==> src/rtl/lc4_nzp_branch_unit.sv <==
`default_nettype none
// +--------------------------------------------------------------------------+
// | lc4_nzp_branch_unit: NZP flag register and BR resolver with a one-entry   |
// | output buffer. Optional LC4_NZP_BYPASS_EN forwards same-cycle results.    |
// | Revision: 1.0                                                             |
// +--------------------------------------------------------------------------+
module lc4_nzp_branch_unit #(
  parameter int ADDR_W = 16,
  parameter int OFF_W  = 9,
  parameter int CNT_W  = 16
) (
  input  logic              clk,
  input  logic              rst,
  input  logic              gwe,
  input  logic              wr_valid,
  input  logic [15:0]       wr_data,
  input  logic              br_valid,
  output logic              br_ready,
  input  logic [2:0]        br_mask,
  input  logic [ADDR_W-1:0] br_pc,
  input  logic [OFF_W-1:0]  br_off,
  output logic              out_valid,
  input  logic              out_ready,
  output logic              out_taken,
  output logic [ADDR_W-1:0] out_target,
  output logic [2:0]        nzp,
  output logic [CNT_W-1:0]  br_count,
  output logic [CNT_W-1:0]  taken_count
);

  localparam logic [CNT_W-1:0]  c_cnt_one  = {{(CNT_W-1){1'b0}}, 1'b1};
  localparam logic [ADDR_W-1:0] c_addr_one = {{(ADDR_W-1){1'b0}}, 1'b1};

  typedef enum logic [0:0] {
    EMPTY = 1'b0,
    FULL  = 1'b1
  } state_t;

  state_t              r_state;
  state_t              w_state_next;
  logic [2:0]          r_nzp;
  logic                r_taken;
  logic [ADDR_W-1:0]   r_target;
  logic [CNT_W-1:0]    r_br_count;
  logic [CNT_W-1:0]    r_taken_count;

  logic [2:0]          w_decode;
  logic [2:0]          w_flags_eff;
  logic                w_stall;
  logic                w_accept;
  logic                w_taken;
  logic [ADDR_W-1:0]   w_off_ext;
  logic [ADDR_W-1:0]   w_pc_inc;
  logic [ADDR_W-1:0]   w_target;

  assign w_decode = {wr_data[15],
                     (wr_data == 16'h0000),
                     (!wr_data[15] && (wr_data != 16'h0000))};

`ifdef LC4_NZP_BYPASS_EN
  // A result written in the same cycle is older than the branch, so forward it.
  assign w_flags_eff = wr_valid ? w_decode : r_nzp;
  assign w_stall     = 1'b0;
`else
  assign w_flags_eff = r_nzp;
  assign w_stall     = wr_valid;
`endif

  assign out_valid = (r_state == FULL);
  assign br_ready  = (!out_valid || out_ready) && !w_stall;
  assign w_accept  = gwe && br_valid && br_ready;

  assign w_taken   = |(br_mask & w_flags_eff);
  assign w_off_ext = {{(ADDR_W-OFF_W){br_off[OFF_W-1]}}, br_off};
  assign w_pc_inc  = br_pc + c_addr_one;
  assign w_target  = w_taken ? (w_pc_inc + w_off_ext) : w_pc_inc;

  always_ff @(posedge clk) begin
    if (rst) begin
      r_state <= EMPTY;
    end else begin
      r_state <= w_state_next;
    end
  end

  always_comb begin
    w_state_next = r_state;
    if (gwe) begin
      case (r_state)
        EMPTY:   if (w_accept) w_state_next = FULL;
        FULL:    if (out_ready) w_state_next = w_accept ? FULL : EMPTY;
        default: w_state_next = EMPTY;
      endcase
    end
  end

  always_ff @(posedge clk) begin
    if (rst) begin
      r_nzp         <= 3'b010;
      r_taken       <= 1'b0;
      r_target      <= '0;
      r_br_count    <= '0;
      r_taken_count <= '0;
    end else if (gwe) begin
      if (wr_valid) begin
        r_nzp <= w_decode;
      end
      if (w_accept) begin
        r_taken  <= w_taken;
        r_target <= w_target;
        // Statistics saturate rather than wrap.
        if (r_br_count != {CNT_W{1'b1}}) begin
          r_br_count <= r_br_count + c_cnt_one;
        end
        if (w_taken && (r_taken_count != {CNT_W{1'b1}})) begin
          r_taken_count <= r_taken_count + c_cnt_one;
        end
      end
    end
  end

  assign nzp         = r_nzp;
  assign out_taken   = r_taken;
  assign out_target  = r_target;
  assign br_count    = r_br_count;
  assign taken_count = r_taken_count;

endmodule
`default_nettype wire

==> config.mk <==
export PLATFORM = ihp-sg13g2
export DESIGN_NAME = lc4_nzp_branch_unit
export DESIGN_NICKNAME = d
export VERILOG_FILES = /design/src/rtl/lc4_nzp_branch_unit.sv
export SDC_FILE = /design/constraint.sdc
export NUM_CORES = 1
export LEC_CHECK = 0
export ABC_CLOCK_PERIOD_IN_PS = 2300
export BUFFER_PORTS_ARGS = -buffer_cell sg13g2_buf_4
export CAP_MARGIN = 20
export CORE_ASPECT_RATIO = 1.4
export CORE_UTILIZATION = 43
export CTS_BUF_LIST = sg13g2_buf_8 sg13g2_buf_16
export DETAILED_ROUTE_END_ITERATION = 6
export GPL_TIMING_DRIVEN = 0
export PLACE_DENSITY_LB_ADDON = 0.25
export SYNTH_ARGS = -nofsm -noshare
export SYNTH_HDL_FRONTEND = slang
export SYNTH_SLANG_ARGS = --single-unit
==> constraint.sdc <==
create_clock -name clk -period 2.3 [get_ports clk]
set_input_delay 0.46 -clock clk [delete_from_list [all_inputs] [get_ports clk]]
set_output_delay 0.46 -clock clk [all_outputs]
set_load 0.01 [all_outputs]
==> impl_results.md, run 1 <==
* Psw at slightly below 400 uW
* Post-DR vias/cell at around 5.7
* R2R depth at 10
* GRT overflow at 0
* Die area at 26,600 um2
* Internal power at between 1.5 and 2 mW
* Number of routed nets with antenna violations at 0
* Critical Path AT at ~2300 ps
* Final setup viols at 0
* Measured slew at the worst slew-check pin at about 270 ps
* Final Skew at 2.32 ps
* Fin cells at 673
* Power share of the clock group at 0.245
* Leak pwr at between 400 and 500 nW
* Multi-input logic area at 3930 um2
* Clock-pin slew of the registers on the worst-case setup and hold paths at ~30 ps
* Pins over their fanout limit at 0
* GPL Wtd Cong at roughly 0.49
* Hold Path Depth at 2
* Ratio of cells with drive above 1 in the final layout at 0.193
* Tcrit/Tclk final at 0.973
* Combinational share of power at 0.143
* Row count at 39
* Seq/Total Area, Yosys at 0.370
* Pwr dens at between 200 and 250 nW/um2
* N_taps at 0
* Global-route wire length before repair at around 24,000 um
* Syn avg cell area at around 14 um2
* Largest net degree at the start of global routing at 9
* Endpoints failing hold at 0
* Reg power frac at 0.612
* Final worst setup slack at a little over 60 ps
* Post-Syn Instances at 495
* Core footprint at 15,900 um2
* Drt pass-1 iters at 4
* Synth Cell Area at 7020 um2
* Yosys cell types at 38
* Worst-path fanout max at 8
* Synth Register Bits at 53
* Clk buf depth at 2
* Hold Crit Class: flop to flop
* CTS tree: built
* TritonCTS Buffers at 9
* Setup crit end kind: flop
* Die Wd at 143 um
* YS warnings at 1
* Clock Latency Late Sink at around 180 ps
* Setup CP Type: input pin to flop
* Die Ht at about 190 um
* P&R area growth vs syn at 30.2%
* Vias post-DR at around 3.8k
* Register-to-register setup slack at about 340 ps
* Vias in the first global route at 3,773
* CP Launch Type: input pin
* Drt wl/cell at 23.3 um
* Max-slew violation count at 0
* Placed Instances at between 600 and 700
* Status: finished clean
* Slew margin rel. at 0.894
* Critical Path RT at about 2400 ps
* Remaining DRCs at 0
* Fmax at roughly 0.45 GHz
* Main synth FF type: dfrbpq_1
* Register area at 2600 um2
* DRT iter0 DRCs at 188
* Minimum clock period at 2240 ps
* Ant. Diodes at 0
* Num Clock Sinks at 53
* Switching portion of total power at 0.185
* Final net count at approximately 720
* Worst slack, placed at -259 ps
* # port buffers at 90
* Final total power at 2.09 mW
* HPWL Detailed at 13,000 um
* Initial core utilization at 0.443
* Overall routing resource usage at 0.0807
* # hold bufs at CTS at 0
* Antenna violations before repair at 0
* FILL cells at ~930
* H-tree Lvls at 3
* WL final at 15,700 um
* # IOs at about 100
* CTS Root Cell: buf_8
* VDD IR-drop max at 0.00675 V
* Count of maximum capacitance violations at 0
-- routing by layer --
metal   up-vias  part of all wire  GRT usage  wire length, um
Metal1     2047                 -          -                -
Metal3       78              0.36      0.101             5630
Metal4        0             0.023          0              361
Metal2     1690              0.62      0.236             9690
Metal5        -                 0          0                0
-- sequential cells by signal, indices dropped and copies added, names as in the netlist --
name / cells
br_count: 16
nzp: 3
out_taken: 1
out_target: 16
out_valid: 1
taken_count: 16
-- cell usage after synthesis, types with 2 or more instances --
library cell,count,share of area
o21ai_1,29,0.037
nor4_2,2,0.0062
and3_1,5,0.0090
nand2_1,44,0.046
a22oi_1,5,0.0077
inv_1,14,0.011
xor2_1,21,0.043
buf_8,2,0.0067
nor4_1,12,0.019
nor2b_1,9,0.012
nand2b_1,5,0.0065
buf_4,11,0.023
nor3_2,3,0.0070
or2_1,4,0.0052
nand4_1,12,0.019
nand3b_1,3,0.0054
and4_1,5,0.010
a221oi_1,5,0.010
or4_1,6,0.012
buf_1,20,0.021
and2_1,15,0.019
a21o_1,16,0.029
nand3_1,37,0.048
xnor2_1,30,0.062
buf_2,2,0.0026
dfrbpq_1,53,0.37
nor3_1,14,0.018
nor2_1,69,0.071
a21oi_1,33,0.043
-- timing repair --
item	4_1_cts	5_1_grt
setup buffers	2	8
pin swaps	1	7
setup endpoints to repair	7	8
resized for setup	0	3
-- final timing paths --
| kind | start | to |
|---|---|---|
| setup / recovery | br_pc[0] | out_target[10] |
| hold / removal | out_target[6] | out_target[6] |
| setup reg to reg | out_valid | taken_count[12] |
| hold reg to reg | out_target[6] | out_target[6] |
-- stage by stage --
step                TNS, ps  instance area (um2)   util  hold slack (ps)
finish                    0                 9140  0.577              303
global route           -333                 9140  0.577              330
CTS                       0                 9050  0.571              307
detailed placement    -1700                 8800  0.555              298
global placement       -368                 8700  0.549              292
floorplan                 0                 7400      -              292
-- power groups by stage --
| stage | Sequential, mW | Clock (mW) | Combinational [mW] |
|---|---|---|---|
| after floorplan | 1.29 | 0 | 0.170 |
| after detailed placement | 1.29 | 0 | 0.285 |
| after global routing | 1.28 | 0.558 | 0.328 |
| after global placement | 1.29 | 0 | 0.271 |
| after CTS | 1.28 | 0.526 | 0.287 |
| final | 1.28 | 0.511 | 0.299 |
-- cell families (layout without fill, tap and decap cells) --
kind of cell | count (synthesis) | count (layout) | share of synthesized area
AOI/OAI and AO/OA | 89 | 89 | 0.129
xor gates and xnor gates | 51 | 51 | 0.105
buffers and inverters | 51 | 177 | 0.0711
DFF | 53 | 53 | 0.370
muxes | 1 | 1 | 0.00259
other | 1 | 53 | 0.00103
and+or+nand+nor | 249 | 249 | 0.321
-- worst max-delay path: stages --
cell      delay (ps)
buf_8             60
buf_2            110
and3_2           110
or4_1            250
a221oi_1         280
buf_1            150
nand3_1          100
a221oi_1         170
buf_2            130
o21ai_1           60
buf_4            100
o21ai_1          110
a21o_1           140
nand3_1           70
-- layout make-up --
type                       count  share of cell area
clock buffer                   9              0.0232
clock inverter                 3             0.00179
inverter                      15             0.00913
sequential                    53               0.284
tie                           53              0.0421
timing repair buffer         114               0.164
buffer                        36              0.0455
multi-input combinational    390               0.430
-- cell usage in the layout (no fill, tap or decap), types with 5 or more instances in the layout --
cell type	instances
nor4_1	11
buf_8	12
nand4_1	12
tiehi	53
a21oi_1	33
xnor2_1	30
and2_1	15
nand3_1	37
a21o_1	16
nor3_1	14
buf_4	101
nand2b_1	5
o21ai_1	29
inv_1	17
nor2_1	68
a22oi_1	5
and3_1	5
a221oi_1	5
or4_1	6
nand2_1	44
nor2b_1	9
dfrbpq_1	53
and4_1	5
xor2_1	21
buf_1	41
(Power assumes the default switching activity.)
==> run 2: changes to the inputs <==
--- a/config.mk
+++ b/config.mk
@@ -14,6 +14,7 @@
 export DETAILED_ROUTE_END_ITERATION = 6
 export GPL_TIMING_DRIVEN = 0
 export PLACE_DENSITY_LB_ADDON = 0.25
+export RECOVER_POWER = 25
 export SYNTH_ARGS = -nofsm -noshare
 export SYNTH_HDL_FRONTEND = slang
 export SYNTH_SLANG_ARGS = --single-unit
==> run 2 against run 1 <==
Worst hold slack got worse by 4.5 ps. Clock power barely moved. Non-clock buffer count did not move. Largest cell class unchanged. Sequential power about the same. Sequential share of layout area increased by 0.30 points. First-iteration DRC count is 19% higher. Setup slack got worse by 13 ps. Die area stayed put. Critical path type unchanged. Wire length is 0.31% higher. Total power shrank 0.28%. Register-to-register slack about the same. Count of clock-buffer cells in the layout unchanged.
==> impl_results.md, run 2 (synthesis gave the netlist of run 1 again) <==
* Status: finished clean (unchanged)
* Largest net degree at the start of global routing at 9 (unchanged)
* Worst-path fanout max at 8 (unchanged)
* Ratio of cells with drive above 1 in the final layout at 0.155 (was 0.193)
* Measured slew at the worst slew-check pin at 266 ps (about the same)
* Post-route cell area at 9040 um2 (was 9140 um2)
* Vias in the first global route at 3,773 (unchanged)
* Metal4 GRT Util at 0 (unchanged)
* Minimum clock period at 2250 ps (was 2240 ps)
* Critical Path Source: br_pc[0] (unchanged)
* Ant. Diodes at 0 (unchanged)
* Placed cell area at 8800 um2 (unchanged)
* Placed Instances at 651 (unchanged)
* Metal3 usage at 0.101 (unchanged)
* CTS Root Cell: buf_8 (unchanged)
* Clock-pin slew of the registers on the worst-case setup and hold paths at 30 ps (about the same)
* Die area at 26,600 um2 (unchanged)
* R2R depth at 10 (unchanged)
* Remaining DRCs at 0 (unchanged)
* Pwr dens at 230 nW/um2 (was 228 nW/um2)
* Clock Latency Late Sink at 180 ps (about the same)
* Num Clock Sinks at 53 (unchanged)
* GPL Wtd Cong at 0.495 (unchanged)
* Critical Path AT at 2310 ps (was 2290 ps)
* Final setup viols at 0 (unchanged)
* Setup CP Type: input pin to flop (unchanged)
* WL final at 15,700 um (about the same)
* Count of maximum capacitance violations at 0 (unchanged)
* Fmax at 0.444 GHz (was 0.447 GHz)
* Leading cell type in the layout, fill and taps excluded: buf_4 (unchanged)
* Slew margin rel. at 0.894 (about the same)
* DRT iter0 DRCs at 223 (was 188)
* Tcrit/Tclk final at 0.979 (was 0.973)
* Commonest non-fill, non-tap cells in the layout: 75 x buf_4, 68 x nor2_1, 54 x buf_1, 53 x dfrbpq_1, 53 x tiehi (was 101 x buf_4, 68 x nor2_1, 53 x dfrbpq_1, 53 x tiehi, 44 x nand2_1)
* Endpoints failing hold at 0 (unchanged)
* Hold Crit Class: flop to flop (unchanged)
* P&R area growth vs syn at 28.9% (was 30.2%)
* GRT overflow at 0 (unchanged)
* Setup crit end kind: flop (unchanged)
* CP Cell Sequence: buf_8 > buf_2 > and3_2 > or4_1 > a221oi_1 > buf_1 > nand3_1 > a221oi_1 > buf_2 > o21ai_1 > buf_4 > o21ai_1 > a21o_1 > nand3_1 (unchanged)
* Number of routed nets with antenna violations at 0 (unchanged)
* Drt pass-1 iters at 4 (unchanged)
* # IOs at 104 (unchanged)
* Critical Path RT at 2360 ps (was 2350 ps)
* Critical Path Max Stage Delay at 280 ps (about the same)
* H-tree Lvls at 3 (unchanged)
* Leak pwr at 466 nW (was 465 nW)
* TritonCTS Buffers at 9 (unchanged)
* Post-DR vias/cell at 5.68 (was 5.67)
* HPWL Detailed at 13,000 um (unchanged)
* Slowest cell on the critical path: a221oi_1 (unchanged)
* Pins over their fanout limit at 0 (unchanged)
* Reg-to-reg startpoint: out_valid (unchanged)
* Drt wl/cell at 23.4 um (was 23.3 um)
* Worst reg2reg path endpoint: taken_count[12] (unchanged)
* Max-slew violation count at 0 (unchanged)
* End of the critical path: out_target[13] (was out_target[10])
* Vias post-DR at 3,826 (was 3,815)
* Initial core utilization at 0.443 (unchanged)
* Core footprint at 15,900 um2 (unchanged)
* CP Launch Type: input pin (unchanged)
* Die Wd at 143 um (unchanged)
* CTS tree: built (unchanged)
* Fin cells at 673 (unchanged)
* Register-to-register setup slack at 340 ps (about the same)
* N_taps at 0 (unchanged)
* Final Skew at 2.19 ps (was 2.32 ps)
* Global-route wire length before repair at 24,400 um (unchanged)
* # port buffers at 90 (unchanged)
* Die Ht at 186 um (unchanged)
* Overall routing resource usage at 0.0807 (unchanged)
* VDD IR-drop max at 0.00674 V (was 0.00675 V)
* Antenna violations before repair at 0 (unchanged)
* Final net count at 722 (unchanged)
* GRT Max-Usage Layer: Metal2 (unchanged)
* Row count at 39 (unchanged)
* Clk buf depth at 2 (unchanged)
* Metal2 GRT Util at 0.236 (unchanged)
==> run 2: worst min-delay path by stage <==
stage | startpoint | depth (start not counted) | slack (ps) | to
3_3_place_gp | nzp[0] | 2 | 290 | nzp[0]
6_report | out_target[6] | 2 | 300 | out_target[6]
4_1_cts | out_target[6] | 2 | 310 | out_target[6]
5_1_grt | out_taken | 2 | 320 | out_taken
2_1_floorplan | out_target[6] | 2 | 290 | out_target[6]
3_5_place_dp | out_target[6] | 2 | 300 | out_target[6]
==> run 2: what timing repair did <==
action	CTS	global route
resized for setup	0	3
pin swaps	1	7
setup endpoints to repair	7	8
hold buffers	0	0
gates cloned	0	0
setup buffers	2	8
==> run 2: per-stage QoR <==
| step | TNS (ps) | utilization | setup slack [ps] | hold slack [ps] | power (mW) |
|---|---|---|---|---|---|
| after floorplan | 0 | - | 198 | 292 | 1.46 |
| after global routing | -333 | 0.571 | -80.9 | 320 | 2.16 |
| after global placement | -368 | 0.549 | -98.6 | 292 | 1.56 |
| after detailed placement | -1700 | 0.555 | -259 | 298 | 1.57 |
| after CTS | 0 | 0.571 | 21.9 | 307 | 2.09 |
| final | 0 | 0.571 | 48.4 | 299 | 2.08 |
==> run 2: area by class of cell <==
type                    count  area, um2
plain buffers              36        415
clock buffers               9        212
clock inverters             3       16.3
fillers                   926       6810
inverters                  15       83.5
multi-input cells         390       3930
flip-flops and latches     53       2600
tie cells                  53        385
repair buffers            114       1410
==> run 2: worst max-delay path: cells and delay by family <==
kind            cells  cell delay, ps
compound gates      5             770
buf+inv             5             560
simple gates        4             520
==> run 2: power by group <==
group	switching [mW]	internal, mW
clock	0.219	0.292
combinational	0.159	0.134
sequential	0.00725	1.27
total	0.386	1.69
==> run 2: routing by layer <==
metal   routed length, um  share of wire
Metal2               9760           0.62
Metal3               5670           0.36
Metal4                308          0.020
Metal5                  0              0
==> run 3: changes to the inputs <==
--- a/config.mk
+++ b/config.mk
@@ -13,7 +13,7 @@
 export CTS_BUF_LIST = sg13g2_buf_8 sg13g2_buf_16
 export DETAILED_ROUTE_END_ITERATION = 6
 export GPL_TIMING_DRIVEN = 0
-export PLACE_DENSITY_LB_ADDON = 0.25
+export PLACE_DENSITY = 0.66
 export RECOVER_POWER = 25
 export SYNTH_ARGS = -nofsm -noshare
 export SYNTH_HDL_FRONTEND = slang
==> run 3 against run 2 <==
Largest cell class unchanged. Maximum frequency increased by 3.0%. Global-route usage decreased by 0.053 points. First-iteration DRC count decreased by 17%. Non-clock buffer count decreased by 6. Clock skew about the same. Setup slack improved by 66 ps.
==> impl_results.md, run 3 (synthesis gave the netlist of run 1 again) <==
* Global-route wire length before repair at 24,300 um (was 24,400 um)
* Clock-pin slew of the registers on the worst-case setup and hold paths at 30 ps (about the same)
* Antenna violations before repair at 0 (unchanged)
* Commonest non-fill, non-tap cells in the layout: 75 x buf_4, 69 x nor2_1, 53 x dfrbpq_1, 53 x tiehi, 46 x buf_1 (was 75 x buf_4, 68 x nor2_1, 54 x buf_1, 53 x dfrbpq_1, 53 x tiehi)
* Hold slack final at 302 ps (was 299 ps)
* GPL Wtd Cong at 0.478 (was 0.495)
* Count of maximum capacitance violations at 0 (unchanged)
* Final setup viols at 0 (unchanged)
* Num Clock Sinks at 53 (unchanged)
* Max-slew violation count at 0 (unchanged)
* Drt pass-1 iters at 4 (unchanged)
* HPWL Detailed at 13,000 um (about the same)
* # hold bufs at CTS at 0 (unchanged)
* Pins over their fanout limit at 0 (unchanged)
* Hold Crit Class: flop to flop (unchanged)
* TritonCTS Buffers at 9 (unchanged)
* RSZ-0062 raised after global routing: false
* CTS tree: built (unchanged)
* Routed Metal3 length at 5760 um (was 5670 um)
* Leading cell type in the layout, fill and taps excluded: buf_4 (unchanged)
* CTS Root Cell: buf_8 (unchanged)
* CP Launch Type: input pin (unchanged)
* Vias post-DR at 3,758 (was 3,826)
* Metal4 wire len at 286 um (was 308 um)
* Largest net degree at the start of global routing at 9 (unchanged)
* Die area at 26,600 um2 (unchanged)
* Remaining DRCs at 0 (unchanged)
* WL final at 15,600 um (was 15,700 um)
* GRT overflow at 0 (unchanged)
* # IOs at 104 (unchanged)
* Clk buf depth at 2 (unchanged)
* Final Skew at 2.27 ps (was 2.19 ps)
* Endpoints failing hold at 0 (unchanged)
* Ratio of cells with drive above 1 in the final layout at 0.151 (was 0.155)
* Critical Path AT at 2240 ps (was 2310 ps)
* Minimum clock period at 2190 ps (was 2250 ps)
* Final net count at 716 (was 722)
* Die Wd at 143 um (unchanged)
* VDD IR-drop max at 0.00540 V (was 0.00674 V)
* Vias in the first global route at 3,708 (was 3,773)
* Critical Path RT at 2360 ps (about the same)
* DRT iter0 DRCs at 184 (was 223)
* P&R area growth vs syn at 28.1% (was 28.9%)
* Ant. Diodes at 0 (unchanged)
* Fmax at 0.458 GHz (was 0.444 GHz)
* Metal2 wire length at 9560 um (was 9760 um)
* Setup crit end kind: flop (unchanged)
* Overall routing resource usage at 0.0802 (was 0.0807)
* Clock Latency Late Sink at 180 ps (about the same)
* Die Ht at 186 um (unchanged)
* Slew margin rel. at 0.891 (was 0.894)
* H-tree Lvls at 3 (unchanged)
* Setup CP Type: input pin to flop (unchanged)
* Measured slew at the worst slew-check pin at 273 ps (was 266 ps)
* N_taps at 0 (unchanged)
* Final Util at 0.567 (was 0.571)
* Tcrit/Tclk final at 0.950 (was 0.979)
* Post-DR vias/cell at 5.63 (was 5.68)
* Initial core utilization at 0.443 (unchanged)
* FILL cells at 953 (was 926)
* Status: finished clean (unchanged)
* Leak pwr at 464 nW (was 466 nW)
* Worst-path fanout max at 8 (unchanged)
* Row count at 39 (unchanged)
* # port buffers at 90 (unchanged)
* Drt wl/cell at 23.4 um (about the same)
* Pwr dens at 230 nW/um2 (about the same)
* Number of routed nets with antenna violations at 0 (unchanged)
* Core footprint at 15,900 um2 (unchanged)
## run 3: cell count changes in the layout (fill, tap and decap cells not counted)
| cell | before | now |
|---|---|---|
| dlygate4sd2_1 | 13 | 16 |
| buf_1 | 54 | 46 |
| nor4_1 | 11 | 12 |
| buf_8 | 12 | 11 |
| nor4_2 | 3 | 2 |
| nor2_2 | 1 | 0 |
| nor2_1 | 68 | 69 |
## run 3: path summary, 6_finish.rpt
| path | startpoint | end | slack (ps) | cells past startpoint |
|---|---|---|---|---|
| worst min-delay path | out_target[6] | out_target[6] | 300 | 2 |
| worst max register to register | out_valid | taken_count[12] | 360 | 10 |
| worst max-delay path | br_pc[0] | out_target[15] | 110 | 14 |
| worst min register to register | out_target[6] | out_target[6] | 300 | 2 |
## run 3: through the flow
stage          instance area, um2  setup slack, ps  power (mW)  TNS, ps  std cells
5_1_grt                      8990             5.18        2.15        0        667
3_5_place_dp                 8800             -298        1.57    -1990        651
2_1_floorplan                7400              198        1.46        0        547
6_report                     8990              114        2.07        0        667
4_1_cts                      9060             37.0        2.09        0        666
3_3_place_gp                 8700             -147        1.56     -651        637
## run 3: report_power, final
| part | switching [mW] | internal [mW] | total (mW) |
|---|---|---|---|
| logic | 0.156 | 0.129 | 0.285 |
| registers | 0.00739 | 1.27 | 1.28 |
| clock network | 0.218 | 0.292 | 0.510 |
## run 3: cell type report
cell class / count / area, um2 / area share
tie cells: 53 / 385 / 0.0428
multi-input cells: 390 / 3920 / 0.435
clock inverters: 3 / 16.3 / 0.00182
flip-flops and latches: 53 / 2600 / 0.289
inverters: 15 / 83.5 / 0.00928
repair buffers: 108 / 1370 / 0.152
plain buffers: 36 / 415 / 0.0462
clock buffers: 9 / 212 / 0.0236
## run 3: routing by layer
metal	global-route usage	part of all wire	vias up
Metal3	0.106	0.37	81
Metal5	0	0	-
Metal1	-	-	2035
Metal4	0	0.018	0
Metal2	0.228	0.61	1642
## run 3: what timing repair did
item                                    CTS  global route
endpoints found under the setup margin    6             9
pin swaps                                 2             1
resized for setup                         0             0
setup buffers                             3             1
## run 3: worst max-delay path, stage by stage
cell and delay (ps):
buf_8 60, buf_1 130, and3_2 130, or4_1 240, a221oi_1 150, buf_2 130, nand4_1 140, a221oi_1 180
buf_2 130, o21ai_1 70, buf_4 110, nor4_2 160, or4_1 120, nand3_1 50
